===== src/rtl/mips_pkg.sv =====
// Purpose: shared definitions for the MIPS HI/LO multiply-divide unit.
// Latency: n/a (types and constants only).
// Backpressure: n/a.
package mips_pkg;

    // One product or quotient bit is produced per iteration.
    localparam int ITERATIONS = 32;

    typedef enum logic [1:0] {
        OP_MULT  = 2'b00,
        OP_MULTU = 2'b01,
        OP_DIV   = 2'b10,
        OP_DIVU  = 2'b11
    } op_e;

    typedef enum logic [2:0] {
        IDLE = 3'd0,
        MUL  = 3'd1,
        DIV  = 3'd2,
        FIX  = 3'd3,
        DONE = 3'd4
    } state_e;

    function automatic logic op_is_signed(input op_e op);
        return (op == OP_MULT) || (op == OP_DIV);
    endfunction

endpackage


===== src/rtl/mult_div_if.sv =====
// Purpose: request/result bundle between the datapath and the HI/LO unit.
// Latency: n/a (wires only).
// Backpressure: none on the bundle; the requester watches busy/done.
//   master: drives start, op, Aout, Bout, hi_write, lo_write, wdata.
//   slave : drives busy, done, Hi, Lo, err.
interface mult_div_if #(
    parameter int WIDTH = 32
);
    logic             start;
    logic [1:0]       op;
    logic [WIDTH-1:0] Aout;
    logic [WIDTH-1:0] Bout;
    logic             hi_write;
    logic             lo_write;
    logic [WIDTH-1:0] wdata;
    logic             busy;
    logic             done;
    logic [WIDTH-1:0] Hi;
    logic [WIDTH-1:0] Lo;
    logic             err;

    modport master (
        output start, op, Aout, Bout, hi_write, lo_write, wdata,
        input  busy, done, Hi, Lo, err
    );

    modport slave (
        input  start, op, Aout, Bout, hi_write, lo_write, wdata,
        output busy, done, Hi, Lo, err
    );
endinterface


===== src/rtl/muldiv_step.sv =====
// Purpose: one shift-add (multiply) or restoring-subtract (divide) iteration.
// Latency: combinational.
// Backpressure: none; evaluated every cycle, the caller decides when to load it.
//   acc     : {upper, lower} working register (product, or remainder:quotient)
//   opnd    : multiplicand magnitude, or divisor magnitude
//   is_div  : present only with MULT_DIV_DIVIDE_EN; selects the divide step
//   acc_nxt : register value after this iteration
module muldiv_step #(
    parameter int WIDTH = 32
) (
`ifdef MULT_DIV_DIVIDE_EN
    input  logic               is_div,
`endif
    input  logic [2*WIDTH-1:0] acc,
    input  logic [WIDTH-1:0]   opnd,
    output logic [2*WIDTH-1:0] acc_nxt
);

`ifdef MULT_DIV_DIVIDE_EN
    // One adder serves both ops. For divide it computes a + ~b + 1, so the
    // top bit is the carry-out, i.e. "trial subtraction did not borrow".
    logic [WIDTH:0]   add_a;
    logic [WIDTH:0]   add_b;
    logic             add_cin;
    logic [WIDTH+1:0] sum;
    logic [WIDTH-1:0] rem_nxt;
    logic             q_bit;

    always_comb begin
        add_a   = {1'b0, acc[2*WIDTH-1:WIDTH]};
        add_b   = {1'b0, opnd};
        add_cin = 1'b0;
        if (is_div) begin
            // Partial remainder shifted left with the next dividend bit.
            add_a   = acc[2*WIDTH-1:WIDTH-1];
            add_b   = ~{1'b0, opnd};
            add_cin = 1'b1;
        end
        sum = {1'b0, add_a} + {1'b0, add_b} + {{(WIDTH+1){1'b0}}, add_cin};
    end

    always_comb begin
        q_bit   = 1'b0;
        rem_nxt = '0;
        if (is_div) begin
            q_bit   = sum[WIDTH+1];
            // Restoring: keep the shifted remainder when the subtract borrowed.
            // Either value is below the divisor, so it fits in WIDTH bits.
            rem_nxt = q_bit ? sum[WIDTH-1:0] : acc[2*WIDTH-2:WIDTH-1];
            acc_nxt = {rem_nxt, acc[WIDTH-2:0], q_bit};
        end else if (acc[0]) begin
            acc_nxt = {sum[WIDTH:0], acc[WIDTH-1:1]};
        end else begin
            acc_nxt = {1'b0, acc[2*WIDTH-1:1]};
        end
    end
`else
    logic [WIDTH:0] sum;

    always_comb begin
        sum = {1'b0, acc[2*WIDTH-1:WIDTH]} + {1'b0, opnd};
        // Multiplier bits are consumed from the bottom; the carry re-enters
        // at the top as the whole register shifts right.
        if (acc[0]) begin
            acc_nxt = {sum, acc[WIDTH-1:1]};
        end else begin
            acc_nxt = {1'b0, acc[2*WIDTH-1:1]};
        end
    end
`endif

endmodule


===== src/rtl/mult_div.sv =====
// Purpose: iterative MIPS multiply/divide unit owning the HI/LO registers.
// Latency: 34 cycles start-to-done for an operation, 2 cycles for a rejected one.
// Backpressure: busy is high outside IDLE; start and MTHI/MTLO are ignored then.
//   Clk, reset (async active-low), bus (mult_div_if.slave):
//   start/op/Aout/Bout request, hi_write/lo_write/wdata MTHI/MTLO,
//   busy/done/err status, Hi/Lo architectural registers.
//   Define MULT_DIV_DIVIDE_EN to build the divider; without it DIV/DIVU end
//   with err=1 and leave Hi/Lo untouched.
module mult_div
    import mips_pkg::*;
#(
    parameter int WIDTH = 32
) (
    input logic       Clk,
    input logic       reset,
    mult_div_if.slave bus
);

    localparam int CNT_W = $clog2(ITERATIONS);

    state_e             state_q,   state_d;
    logic [CNT_W-1:0]   cnt_q,     cnt_d;
    logic [2*WIDTH-1:0] acc_q,     acc_d;
    logic [WIDTH-1:0]   opnd_q,    opnd_d;
    logic               is_div_q,  is_div_d;
    logic               neg_res_q, neg_res_d;
    logic [WIDTH-1:0]   hi_q,      hi_d;
    logic [WIDTH-1:0]   lo_q,      lo_d;
    logic               err_q,     err_d;
`ifdef MULT_DIV_DIVIDE_EN
    logic               neg_rem_q,  neg_rem_d;
    logic               div_zero_q, div_zero_d;
    logic [WIDTH-1:0]   quot_fix;
    logic [WIDTH-1:0]   rem_fix;
`endif

    op_e                op_in;
    logic               op_signed;
    logic [WIDTH-1:0]   a_mag;
    logic [WIDTH-1:0]   b_mag;
    logic [2*WIDTH-1:0] step_acc;
    logic [2*WIDTH-1:0] prod_fix;

    assign op_in     = op_e'(bus.op);
    assign op_signed = op_is_signed(op_in);
    // |0x80000000| is still 0x80000000 when read as unsigned, which is what
    // the unsigned iterations want.
    assign a_mag = (op_signed && bus.Aout[WIDTH-1]) ? -bus.Aout : bus.Aout;
    assign b_mag = (op_signed && bus.Bout[WIDTH-1]) ? -bus.Bout : bus.Bout;

    assign prod_fix = neg_res_q ? -acc_q : acc_q;
`ifdef MULT_DIV_DIVIDE_EN
    // Truncating division: quotient takes sign(A^B), remainder takes sign(A).
    assign quot_fix = neg_res_q ? -acc_q[WIDTH-1:0] : acc_q[WIDTH-1:0];
    assign rem_fix  = neg_rem_q ? -acc_q[2*WIDTH-1:WIDTH] : acc_q[2*WIDTH-1:WIDTH];
`endif

    muldiv_step #(
        .WIDTH (WIDTH)
    ) u_step (
`ifdef MULT_DIV_DIVIDE_EN
        .is_div  (is_div_q),
`endif
        .acc     (acc_q),
        .opnd    (opnd_q),
        .acc_nxt (step_acc)
    );

    always_comb begin
        state_d   = state_q;
        cnt_d     = cnt_q;
        acc_d     = acc_q;
        opnd_d    = opnd_q;
        is_div_d  = is_div_q;
        neg_res_d = neg_res_q;
        hi_d      = hi_q;
        lo_d      = lo_q;
        err_d     = err_q;
`ifdef MULT_DIV_DIVIDE_EN
        neg_rem_d  = neg_rem_q;
        div_zero_d = div_zero_q;
`endif

        unique case (state_q)
            IDLE: begin
                if (bus.start) begin
                    // A coinciding MTHI/MTLO is dropped: start wins.
                    cnt_d     = '0;
                    err_d     = 1'b0;
                    is_div_d  = bus.op[1];
                    neg_res_d = op_signed & (bus.Aout[WIDTH-1] ^ bus.Bout[WIDTH-1]);
                    if (bus.op[1]) begin
                        acc_d  = {{WIDTH{1'b0}}, a_mag};
                        opnd_d = b_mag;
`ifdef MULT_DIV_DIVIDE_EN
                        neg_rem_d  = op_signed & bus.Aout[WIDTH-1];
                        div_zero_d = (bus.Bout == '0);
                        state_d    = (bus.Bout == '0) ? FIX : DIV;
`else
                        state_d = FIX;
`endif
                    end else begin
                        acc_d   = {{WIDTH{1'b0}}, b_mag};
                        opnd_d  = a_mag;
                        state_d = MUL;
                    end
                end else begin
                    if (bus.hi_write) hi_d = bus.wdata;
                    if (bus.lo_write) lo_d = bus.wdata;
                end
            end

            MUL: begin
                acc_d = step_acc;
                cnt_d = cnt_q + CNT_W'(1);
                if (cnt_q == CNT_W'(ITERATIONS - 1)) state_d = FIX;
            end

`ifdef MULT_DIV_DIVIDE_EN
            DIV: begin
                acc_d = step_acc;
                cnt_d = cnt_q + CNT_W'(1);
                if (cnt_q == CNT_W'(ITERATIONS - 1)) state_d = FIX;
            end
`endif

            FIX: begin
                state_d = DONE;
`ifdef MULT_DIV_DIVIDE_EN
                if (div_zero_q) begin
                    err_d = 1'b1;
                end else if (is_div_q) begin
                    lo_d = quot_fix;
                    hi_d = rem_fix;
                end else begin
                    hi_d = prod_fix[2*WIDTH-1:WIDTH];
                    lo_d = prod_fix[WIDTH-1:0];
                end
`else
                if (is_div_q) begin
                    err_d = 1'b1;
                end else begin
                    hi_d = prod_fix[2*WIDTH-1:WIDTH];
                    lo_d = prod_fix[WIDTH-1:0];
                end
`endif
            end

            DONE: state_d = IDLE;

            default: state_d = IDLE;
        endcase
    end

    always_ff @(posedge Clk or negedge reset) begin
        if (!reset) begin
            state_q    <= IDLE;
            cnt_q      <= '0;
            acc_q      <= '0;
            opnd_q     <= '0;
            is_div_q   <= 1'b0;
            neg_res_q  <= 1'b0;
            hi_q       <= '0;
            lo_q       <= '0;
            err_q      <= 1'b0;
`ifdef MULT_DIV_DIVIDE_EN
            neg_rem_q  <= 1'b0;
            div_zero_q <= 1'b0;
`endif
        end else begin
            state_q    <= state_d;
            cnt_q      <= cnt_d;
            acc_q      <= acc_d;
            opnd_q     <= opnd_d;
            is_div_q   <= is_div_d;
            neg_res_q  <= neg_res_d;
            hi_q       <= hi_d;
            lo_q       <= lo_d;
            err_q      <= err_d;
`ifdef MULT_DIV_DIVIDE_EN
            neg_rem_q  <= neg_rem_d;
            div_zero_q <= div_zero_d;
`endif
        end
    end

    assign bus.busy = (state_q != IDLE);
    assign bus.done = (state_q == DONE);
    assign bus.Hi   = hi_q;
    assign bus.Lo   = lo_q;
    assign bus.err  = err_q;

endmodule


===== src/flat_wrapper.sv =====
// flat-port wrapper written by rule: the top's interface ports become plain ports
module mult_div_flat import mips_pkg::*;
#(
    parameter int WIDTH = 32
)
  (Clk, reset, bus_start, bus_op, bus_Aout, bus_Bout, bus_hi_write, bus_lo_write, bus_wdata, bus_busy, bus_done, bus_Hi, bus_Lo, bus_err);
  mult_div_if #(.WIDTH(WIDTH)) bus_i ();
  input logic Clk;
  input logic reset;
  input wire logic [$bits(bus_i.start)-1:0] bus_start;
  input wire logic [$bits(bus_i.op)-1:0] bus_op;
  input wire logic [$bits(bus_i.Aout)-1:0] bus_Aout;
  input wire logic [$bits(bus_i.Bout)-1:0] bus_Bout;
  input wire logic [$bits(bus_i.hi_write)-1:0] bus_hi_write;
  input wire logic [$bits(bus_i.lo_write)-1:0] bus_lo_write;
  input wire logic [$bits(bus_i.wdata)-1:0] bus_wdata;
  output wire logic [$bits(bus_i.busy)-1:0] bus_busy;
  output wire logic [$bits(bus_i.done)-1:0] bus_done;
  output wire logic [$bits(bus_i.Hi)-1:0] bus_Hi;
  output wire logic [$bits(bus_i.Lo)-1:0] bus_Lo;
  output wire logic [$bits(bus_i.err)-1:0] bus_err;
  assign bus_i.start = bus_start;
  assign bus_i.op = bus_op;
  assign bus_i.Aout = bus_Aout;
  assign bus_i.Bout = bus_Bout;
  assign bus_i.hi_write = bus_hi_write;
  assign bus_i.lo_write = bus_lo_write;
  assign bus_i.wdata = bus_wdata;
  assign bus_busy = bus_i.busy;
  assign bus_done = bus_i.done;
  assign bus_Hi = bus_i.Hi;
  assign bus_Lo = bus_i.Lo;
  assign bus_err = bus_i.err;
  mult_div #(.WIDTH(WIDTH)) u_core (.Clk(Clk), .reset(reset), .bus(bus_i));
endmodule

===== config.mk =====
export PLATFORM = ihp-sg13g2
export DESIGN_NAME = mult_div_flat
export DESIGN_NICKNAME = d
export VERILOG_FILES = /design/src/rtl/mips_pkg.sv /design/src/rtl/mult_div_if.sv /design/src/rtl/muldiv_step.sv /design/src/rtl/mult_div.sv /design/src/flat_wrapper.sv
export SDC_FILE = /design/constraint.sdc
export NUM_CORES = 1
export LEC_CHECK = 0
export ABC_AREA = 1
export BUFFER_PORTS_ARGS = -buffer_cell sg13g2_buf_4
export CORE_ASPECT_RATIO = 0.8
export CORE_MARGIN = 20
export CORE_UTILIZATION = 60
export DETAILED_ROUTE_END_ITERATION = 6
export PLACE_DENSITY = 0.84
export SYNTH_ARGS = -nofsm -noshare
export SYNTH_HDL_FRONTEND = slang
export SYNTH_SLANG_ARGS = --single-unit

===== constraint.sdc =====
create_clock -name Clk -period 4.95 [get_ports Clk]
set_input_delay 0.2475 -clock Clk [delete_from_list [all_inputs] [get_ports Clk]]
set_output_delay 0.2475 -clock Clk [all_outputs]
set_load 0.05 [all_outputs]

; Word-level counts from Yosys, hierarchy flattened
; Cells that the tools add are included.
[classes]
n_eq_ne = 12
muxes = 25
n_bitwise = 2
n_addsub = 5
reduce_logical = 14
[ops]
columns = operator, n
row1 = $mux W32, 10
row2 = $mux W64, 3
row3 = $pmux W32 S2, 2
row4 = $pmux W64 S2, 1
row5 = $neg A32 Y32, 2
row6 = $neg A64 Y64, 1
row7 = $add A32 B32 Y33, 1
row8 = $ne A2 B2 Y1 const B, 5
row9 = $pmux W5 S2, 1
row10 = $pmux W3 S3, 1
row11 = $reduce_and A4 Y1, 2
row12 = $mux W3, 2
row13 = $reduce_and A2 Y1, 3
row14 = $add A5 B1 Y5 const B, 1
row15 = $eq A5 B5 Y1 const B, 1
row16 = $mux W5, 1
row17 = $ne A2 B1 Y1 const B, 2
row18 = $reduce_bool A2 Y1, 2
row19 = $eq A3 B1 Y1 const B, 1
row20 = $eq A3 B2 Y1 const B, 1
row21 = $eq A3 B3 Y1 const B, 1
row22 = $logic_not A3 Y1, 1
row23 = $reduce_and A3 Y1, 1
row24 = $reduce_bool A3 Y1, 1
row25 = other kinds (9), 11
[totals]
word_cells = 67
input_bits = 103
reg_bits = 171

; Longest topological paths before layout
; Gate-level depths: netlist (run 1).
[logic_depth]
word_depth = 7
mapped_depth = 37
mapped_depth_nobuf = 36

; Hierarchy
; A second synthesis (run 1) with hierarchy kept.
[hier_totals]
hier_cells = 1765
hier_area_um2 = 22164.7
[modules_own_cells]
columns = mod, cells_per_inst, n_inst, area_each_um2, seq_area_each_um2
row1 = mult_div, 1389, 1, 18869.8, 8377.1
row2 = muldiv_step, 376, 1, 3295.0, 0.0

; Worst setup path before layout (run 1)
; Ideal clock, no wire load.
[synth_path]
path_kind = register to register
start = register u_core.acc_q[1]
end = register u_core.hi_q[29] (netlist: u_core.bus.Hi[29])
required_time_ns = 4.822
t_arrival_ns = 2.718
n_path_buf = 1
stages_incl_launch_ff = 33
slack_ns = 2.104
synth_period_minus_slack_ns = 2.846
path_cell_list = dfrbpq_1 -> nor2_2 -> nand3_1 -> nor2_2 -> nand2_2 -> nor2_2 -> nand3_1 -> nor2_2 -> nand2_2 -> nor2_2 -> nand2_2 -> nor2_2 -> inv_2 -> nor2_2 -> nand2_2 -> nor2_2 -> nand2_2 -> nor2_2 -> nand2_2 -> nor2_2 -> inv_2 -> nor3_2 -> nand3_1 -> nor2_2 -> nand2_2 -> nor3_2 -> nand3_1 -> nand2_1 -> buf_4 -> nand3_1 -> nand2_1 -> nand3_1 -> a22oi_1
[synth_between]
elab_chain_cells = 4
[synth_lines]
columns = element, line_no
row1 = start: declaration, mult_div.sv:23  ; logic [2*WIDTH-1:0] acc_q, acc_d;
row2 = start signal: assignment, mult_div.sv:159  ; acc_q <= '0;
row3 = start signal: assignment, mult_div.sv:173  ; acc_q <= acc_d;
row4 = $neg A64 Y64, mult_div.sv:51  ; assign prod_fix = neg_res_q ? -acc_q : acc_q;
row5 = $mux W64, mult_div.sv:51
row6 = $mux W32, mult_div.sv:140  ; if (is_div_q) begin
row7 = $pmux W32 S2, mult_div.sv:84  ; unique case (state_q)
row8 = end signal: assignment, mult_div.sv:177  ; hi_q <= hi_d;
row9 = end: declaration, mult_div.sv:27  ; logic [WIDTH-1:0] hi_q, hi_d;
; Every way passes these cells. The select of a mux whose other input is x is not followed.
; A chain may end at the register's enable or synchronous reset.

; Worst setup path after layout (run 1)
[layout_path]
start = register u_core.acc_q[0]
end = register u_core.hi_q[27] (netlist: u_core.bus.Hi[27])
; The elaborated chain is that of the path after synthesis.

==> results of run 1 <==
critical path, delay by kind of cell, from the launching register on:
kind / cells / cell delay, ns
AO/OA/AOI/OAI: 2 / 0.21
flip-flops: 1 / 0.22
AND/OR/NAND/NOR: 26 / 2.97
buffers and inverters: 3 / 0.26
cell usage after synthesis:
cell / n
inv_1: 296
nand2_1: 221
a21oi_1: 211
dfrbpq_1: 171
o21ai_1: 161
nor2_1: 146
a22oi_1: 115
nand3_1: 97
buf_1: 93
xnor2_1: 61
nand2b_1: 33
nand3b_1: 24
xor2_1: 24
a221oi_1: 14
nor2_2: 14
nand2_2: 11
nor3_1: 8
nand4_1: 7
a21o_1: 4
nor2b_1: 4
inv_2: 3
nor2b_2: 2
nor3_2: 2
and2_1: 1
buf_2: 1
buf_4: 1
mux2_1: 1
or3_1: 1
cell type report:
type,instances,area share
flip-flops and latches,171,0.324
repair buffers,312,0.135
clock buffers,49,0.0581
inverters,299,0.0631
multi-input cells,1162,0.418
clock inverters,11,0.00231
cells in the final DEF, fill, tap and decap left out:
cell,count
inv_1,307
nand2_1,221
a21oi_1,211
dfrbpq_1,171
buf_4,169
o21ai_1,161
nor2_1,146
buf_1,143
a22oi_1,115
nand3_1,97
xnor2_1,61
nand2b_1,33
buf_8,33
xor2_1,24
nand3b_1,24
buf_16,16
a221oi_1,14
nor2_2,14
nand2_2,11
nor3_1,8
nand4_1,7
nor2b_1,4
a21o_1,4
inv_2,3
nor3_2,2
nor2b_2,2
or3_1,1
and2_1,1
mux2_1,1
routing by layer:
layer | vias to the layer above | global-route usage
Metal5 | - | 0
Metal4 | 11 | 0.000811
Metal3 | 542 | 0.254
Metal2 | 5743 | 0.278
Metal1 | 6374 | -
registers in the layout, summed over array words and instances, names as in the netlist:
signal,cells
u_core.acc_q,64
u_core.bus.Hi,32
u_core.bus.Lo,32
u_core.opnd_q,32
u_core.cnt_q,5
u_core.state_q,3
u_core.bus.err,1
u_core.is_div_q,1
u_core.neg_res_q,1
worst max-delay path by stage:
stage	from	endpoint	slack, ns	depth (start not counted)
finish	u_core.acc_q[0]	u_core.bus.Hi[27]	1.14	31
global route	u_core.acc_q[0]	u_core.bus.Hi[27]	0.88	31
CTS	u_core.acc_q[0]	u_core.bus.Hi[27]	1.27	31
detailed placement	u_core.acc_q[0]	u_core.bus.Hi[27]	1.32	31
global placement	u_core.acc_q[0]	u_core.bus.Hi[31]	1.55	32
floorplan	u_core.acc_q[1]	u_core.bus.Hi[29]	2.10	32
report_power, final:
part           internal [mW]  total, mW  switching (mW)
clock                  0.965       1.43           0.461
sequential              2.76       3.16           0.398
combinational           1.14       3.28            2.14
cell families (layout without fill, tap and decap cells):
kind of cell,after synthesis,after routing,share of synthesized area
simple gates,571,571,0.218
compound gates,505,505,0.227
buf+inv,394,671,0.108
flops,171,171,0.389
xor+xnor,85,85,0.0573
mux,1,1,0.000843
==> impl_metrics.env, run 1 <==
export IMPL_status="finished, violations left"
export IMPL_violations="max-fanout violations"
export IMPL_hold_ws_ns=0.0825
export IMPL_dp_slack_ns=1.32
export IMPL_fill_cells=1593
export IMPL_timing_rr_start="u_core.acc_q[0]"
export IMPL_slew_headroom=0.863
export IMPL_post_cts_resized=0
export IMPL_die_w_um=252
export IMPL_netlist_area_um2=21500
export IMPL_start_kind="flip-flop"
export IMPL_final_period_utilization=0.769
export IMPL_wl_metal2_mm=22.6
export IMPL_placedCellCount=1944
export IMPL_cap_violations=0
export IMPL_vias_per_cell=6.32
export IMPL_cts_max_level=5
export IMPL_ys_top_cells_by_area="dfrbpq_1 39%, a21oi_1 8.9%, inv_1 7.5%, nand2_1 7.5%, o21ai_1 6.8%"
export IMPL_layout_area_seq_um2=8380
export IMPL_slowest_delay_ns=0.28
export IMPL_grt_pass1_wl_mm=82.6
export IMPL_grt_overflow=0
export IMPL_critical_path_endpoint_type="flip-flop"
export IMPL_layout_setup_ws_ns=1.14
export IMPL_tapCellCount=0
export IMPL_setup_tns_ns=0
export IMPL_synth_top_area_frac=0.389
export IMPL_grt_pass1_vias=12500
export IMPL_cts_root_buf="buf_8"
export IMPL_crit_arrival_ns=4.04
export IMPL_clockBufferDepth=3
export IMPL_ir_worst_vdd_mv=7.47
export IMPL_synth_nets=1830
export IMPL_worst_pin_slew_ns=0.344
export IMPL_antenna_found_initial=0
export IMPL_worstPathRequired_ns=5.19
export IMPL_cts_buffers_inserted=49
export IMPL_r2r_setup_slack_ns=1.14
export IMPL_areaGrowthSynthToFinish_pct=20.2
export IMPL_ys_ff_latch=171
export IMPL_final_util=0.737
export IMPL_drt_initial_drc_count=835
export IMPL_num_rows=44
export IMPL_dr_wl_metal4_mm=2.62
export IMPL_synthDistinctLibCells=28
export IMPL_grt_use_total=0.133
export IMPL_cts_tree="built"
export IMPL_avgRoutedWirePerCell_um=26.9
export IMPL_path_class="reg2reg"
export IMPL_synth_yosys_seq_area_share=0.389
export IMPL_post_dp_hpwl_mm=43.6
export IMPL_nets=2098
export IMPL_critical_path_max_fanout=8
export IMPL_wl_mm=53.9
export IMPL_fin_crit_ns=3.81
export IMPL_slowest_stage="nand3_1"
export IMPL_synth_largest_area_cell="dfrbpq_1"
export IMPL_postCtsSetupRepairBufs=0
export IMPL_drc_errors=0
export IMPL_multiInputGateArea_um2=10800
export IMPL_max_freq_mhz=263
export IMPL_die_h_um=209
export IMPL_report_final_slew_viol_count=0
export IMPL_io_pins=170
export IMPL_power_leakage_nw=761
export IMPL_place_gp_congestion=0.554
export IMPL_syn_instance_count=1727
export IMPL_reg2regPathDepth=31
export IMPL_route_metal3_wl_mm=28.6
export IMPL_topRoutingLayerUsed="Metal5"
export IMPL_hold_path_class="in2async"
export IMPL_p_total_mw=7.86
export IMPL_start_util=0.613
export IMPL_rsz0062_at_grt="false"
export IMPL_drv_fanout=1
export IMPL_grt_max_degree=17
export IMPL_place_area_um2=24300
export IMPL_finClkSkew_ns=0.00655
export IMPL_drive_gt1_frac=0.125
export IMPL_drtPass1Iterations=4
export IMPL_reg2reg_to="u_core.bus.Hi[27]"
export IMPL_design_area_um2=25900
export IMPL_vias=12700
export IMPL_p_per_area_nw_per_um2=304
export IMPL_finalHoldViolCount=0
export IMPL_core_area_um2=35100
export IMPL_path_clk_slew_ns=0.03
export IMPL_syn_avg_cell_area_um2=12.5
export IMPL_cts_sinks=171
export IMPL_n_antenna_cell=0
export IMPL_ctsHoldBuffers=0
export IMPL_cpMostUsedCell="nor2_2"
export IMPL_clock_latency_ns=0.37
export IMPL_ant_nets=0
export IMPL_fin_cells=2004
export IMPL_port_buffers=169
export IMPL_finalSetupViolations=0
export IMPL_fp_dieArea_um2=52700
export IMPL_ys_warnings_count=1
(Power assumes the default switching activity.)
==> inputs of run 2 (changes only) <==
==> constraint.sdc (replaced) <==
create_clock -name Clk -period 3.6 [get_ports Clk]
set_input_delay 0.18 -clock Clk [delete_from_list [all_inputs] [get_ports Clk]]
set_output_delay 0.18 -clock Clk [all_outputs]
set_load 0.05 [all_outputs]
==> impl_metrics.env, run 2 (synthesized netlist as in run 1, its figures left out) <==
export IMPL_ant_nets=0
export IMPL_crit_arrival_ns=3.64
export IMPL_slew_headroom=0.828
export IMPL_timing_rr_start="u_core.acc_q[3]"
export IMPL_areaGrowthSynthToFinish_pct=21.5
export IMPL_start_kind="flip-flop"
export IMPL_finalSetupViolations=0
export IMPL_grt_use_total=0.132
export IMPL_clockPowerShare=0.180
export IMPL_report_final_slew_viol_count=0
export IMPL_worst_pin_slew_ns=0.431
export IMPL_final_util=0.745
export IMPL_post_dp_hpwl_mm=43.9
export IMPL_clock_latency_ns=0.37
export IMPL_switching_share=0.382
export IMPL_clockBufferDepth=3
export IMPL_vias=12800
export IMPL_wl_mm=54.2
export IMPL_tapCellCount=0
export IMPL_vias_per_cell=6.32
export IMPL_grt_pass1_wl_mm=82.1
export IMPL_path_class="reg2reg"
export IMPL_hold_path_class="in2reg"
export IMPL_r2r_setup_slack_ns=0.20
export IMPL_max_freq_mhz=294
export IMPL_cp_startpoint="u_core.acc_q[3]"
export IMPL_min_to="u_core.bus.Lo[31]"
export IMPL_fin_cells=2029
export IMPL_drv_fanout=1
export IMPL_drt_initial_drc_count=894
export IMPL_final_common_cell="inv_1"
export IMPL_cpMostUsedCell="nor2_2"
export IMPL_drc_errors=0
export IMPL_start_util=0.613
export IMPL_status="finished, violations left"
export IMPL_io_pins=170
export IMPL_drive_gt1_frac=0.125
export IMPL_mostFrequentLayoutCells="307 x inv_1, 220 x nand2_1, 211 x a21oi_1"
export IMPL_fin_crit_ns=3.40
export IMPL_p_per_area_nw_per_um2=415
export IMPL_ir_worst_vdd_mv=7.62
export IMPL_cts_sinks=171
export IMPL_cap_violations=0
export IMPL_cts_buffers_inserted=49
export IMPL_avgRoutedWirePerCell_um=26.7
export IMPL_antenna_found_initial=0
export IMPL_hp_start="bus_wdata[31]"
export IMPL_p_seq_frac=0.400
export IMPL_placedCellCount=1944
export IMPL_num_rows=44
export IMPL_port_buffers=169
export IMPL_hold_ws_ns=0.0271
export IMPL_fp_dieArea_um2=52700
export IMPL_p_switching_mw=4.15
export IMPL_critical_path_max_fanout=7
export IMPL_die_w_um=252
export IMPL_path_clk_slew_ns=0.03
export IMPL_drtPass1Iterations=5
export IMPL_slowest_stage="dfrbpq_1"
export IMPL_cts_root_buf="buf_8"
export IMPL_die_h_um=209
export IMPL_finalHoldViolCount=0
export IMPL_reg2regPathDepth=32
export IMPL_critical_path_endpoint_type="flip-flop"
export IMPL_setup_tns_ns=0
export IMPL_cts_max_level=5
export IMPL_grt_pass1_vias=12300
export IMPL_reg2reg_to="u_core.bus.Hi[23]"
export IMPL_whs_path_depth=3
export IMPL_fill_cells=1572
export IMPL_power_leakage_nw=753
export IMPL_core_area_um2=35100
export IMPL_finClkSkew_ns=0.00636
export IMPL_final_period_utilization=0.944
export IMPL_grt_overflow=0
export IMPL_cts_tree="built"
export IMPL_p_int_mw=6.70
export IMPL_regMostFlops="u_core.acc_q"
export IMPL_nets=2123
export IMPL_worstPathRequired_ns=3.84
export IMPL_violations="max-fanout violations"
export IMPL_n_antenna_cell=0
export IMPL_power_frac_comb=0.420
export IMPL_slowest_delay_ns=0.19
export IMPL_grt_max_degree=17
export IMPL_place_gp_congestion=0.553
export IMPL_largest_reg_flops=64
-- run 2: worst max-delay path by stage --
stage                         to  cells past startpoint  slack (ns)
3_3_place_gp   u_core.bus.Hi[27]                     31        0.40
2_1_floorplan  u_core.bus.Hi[29]                     32        0.75
6_report       u_core.bus.Hi[23]                     32        0.20
4_1_cts        u_core.bus.Hi[23]                     31        0.12
3_5_place_dp   u_core.bus.Hi[23]                     31        0.17
5_1_grt        u_core.bus.Hi[23]                     32       -0.03
-- run 2: worst max-delay path, delay by kind of cell (launching register included) --
family | cells | cell delay (ns)
buffers and inverters | 5 | 0.39
AND/OR/NAND/NOR | 24 | 2.45
flip-flops | 1 | 0.19
AO/OA/AOI/OAI | 3 | 0.23
-- run 2: through the flow --
| step | worst slack (ns) | total power [mW] | instance area, um^2 |
|---|---|---|---|
| finish | 0.200 | 10.8 | 26200 |
| global route | -0.0280 | 11.4 | 26200 |
| CTS | 0.122 | 10.7 | 26000 |
| detailed placement | 0.172 | 8.72 | 24300 |
| global placement | 0.398 | 8.56 | 24300 |
| floorplan | 0.754 | 7.23 | 21500 |
-- run 2: repair_timing --
action | in CTS | in global routing
hold buffers | 6 | 3
setup endpoints to repair | 0 | 14
resized for setup | 0 | 2
hold endpoints to repair | 8 | 4
setup buffers | 0 | 16
-- run 2: power by group through the flow --
stage | Sequential [mW] | Clock (mW) | Combinational [mW]
floorplan | 4.61 | 0 | 2.62
global placement | 4.31 | 0 | 4.24
detailed placement | 4.34 | 0 | 4.39
CTS | 4.32 | 1.95 | 4.44
global route | 4.42 | 2.04 | 4.96
finish | 4.34 | 1.96 | 4.55
-- run 2: per-layer routing --
layer   track usage  vias up  routed length [um]
Metal1            -     6405                   -
Metal2        0.277     5831               22900
Metal3        0.252      573               28500
Metal4      0.00146       11                2830
Metal5            0        -                  50
-- run 2: cell type report --
class,instances,area (um^2),share of cell area
inverters,299,1630,0.0624
multi-input cells,1162,10800,0.414
clock inverters,11,59.9,0.00229
flip-flops and latches,171,8380,0.320
repair buffers,337,3760,0.144
clock buffers,49,1500,0.0575
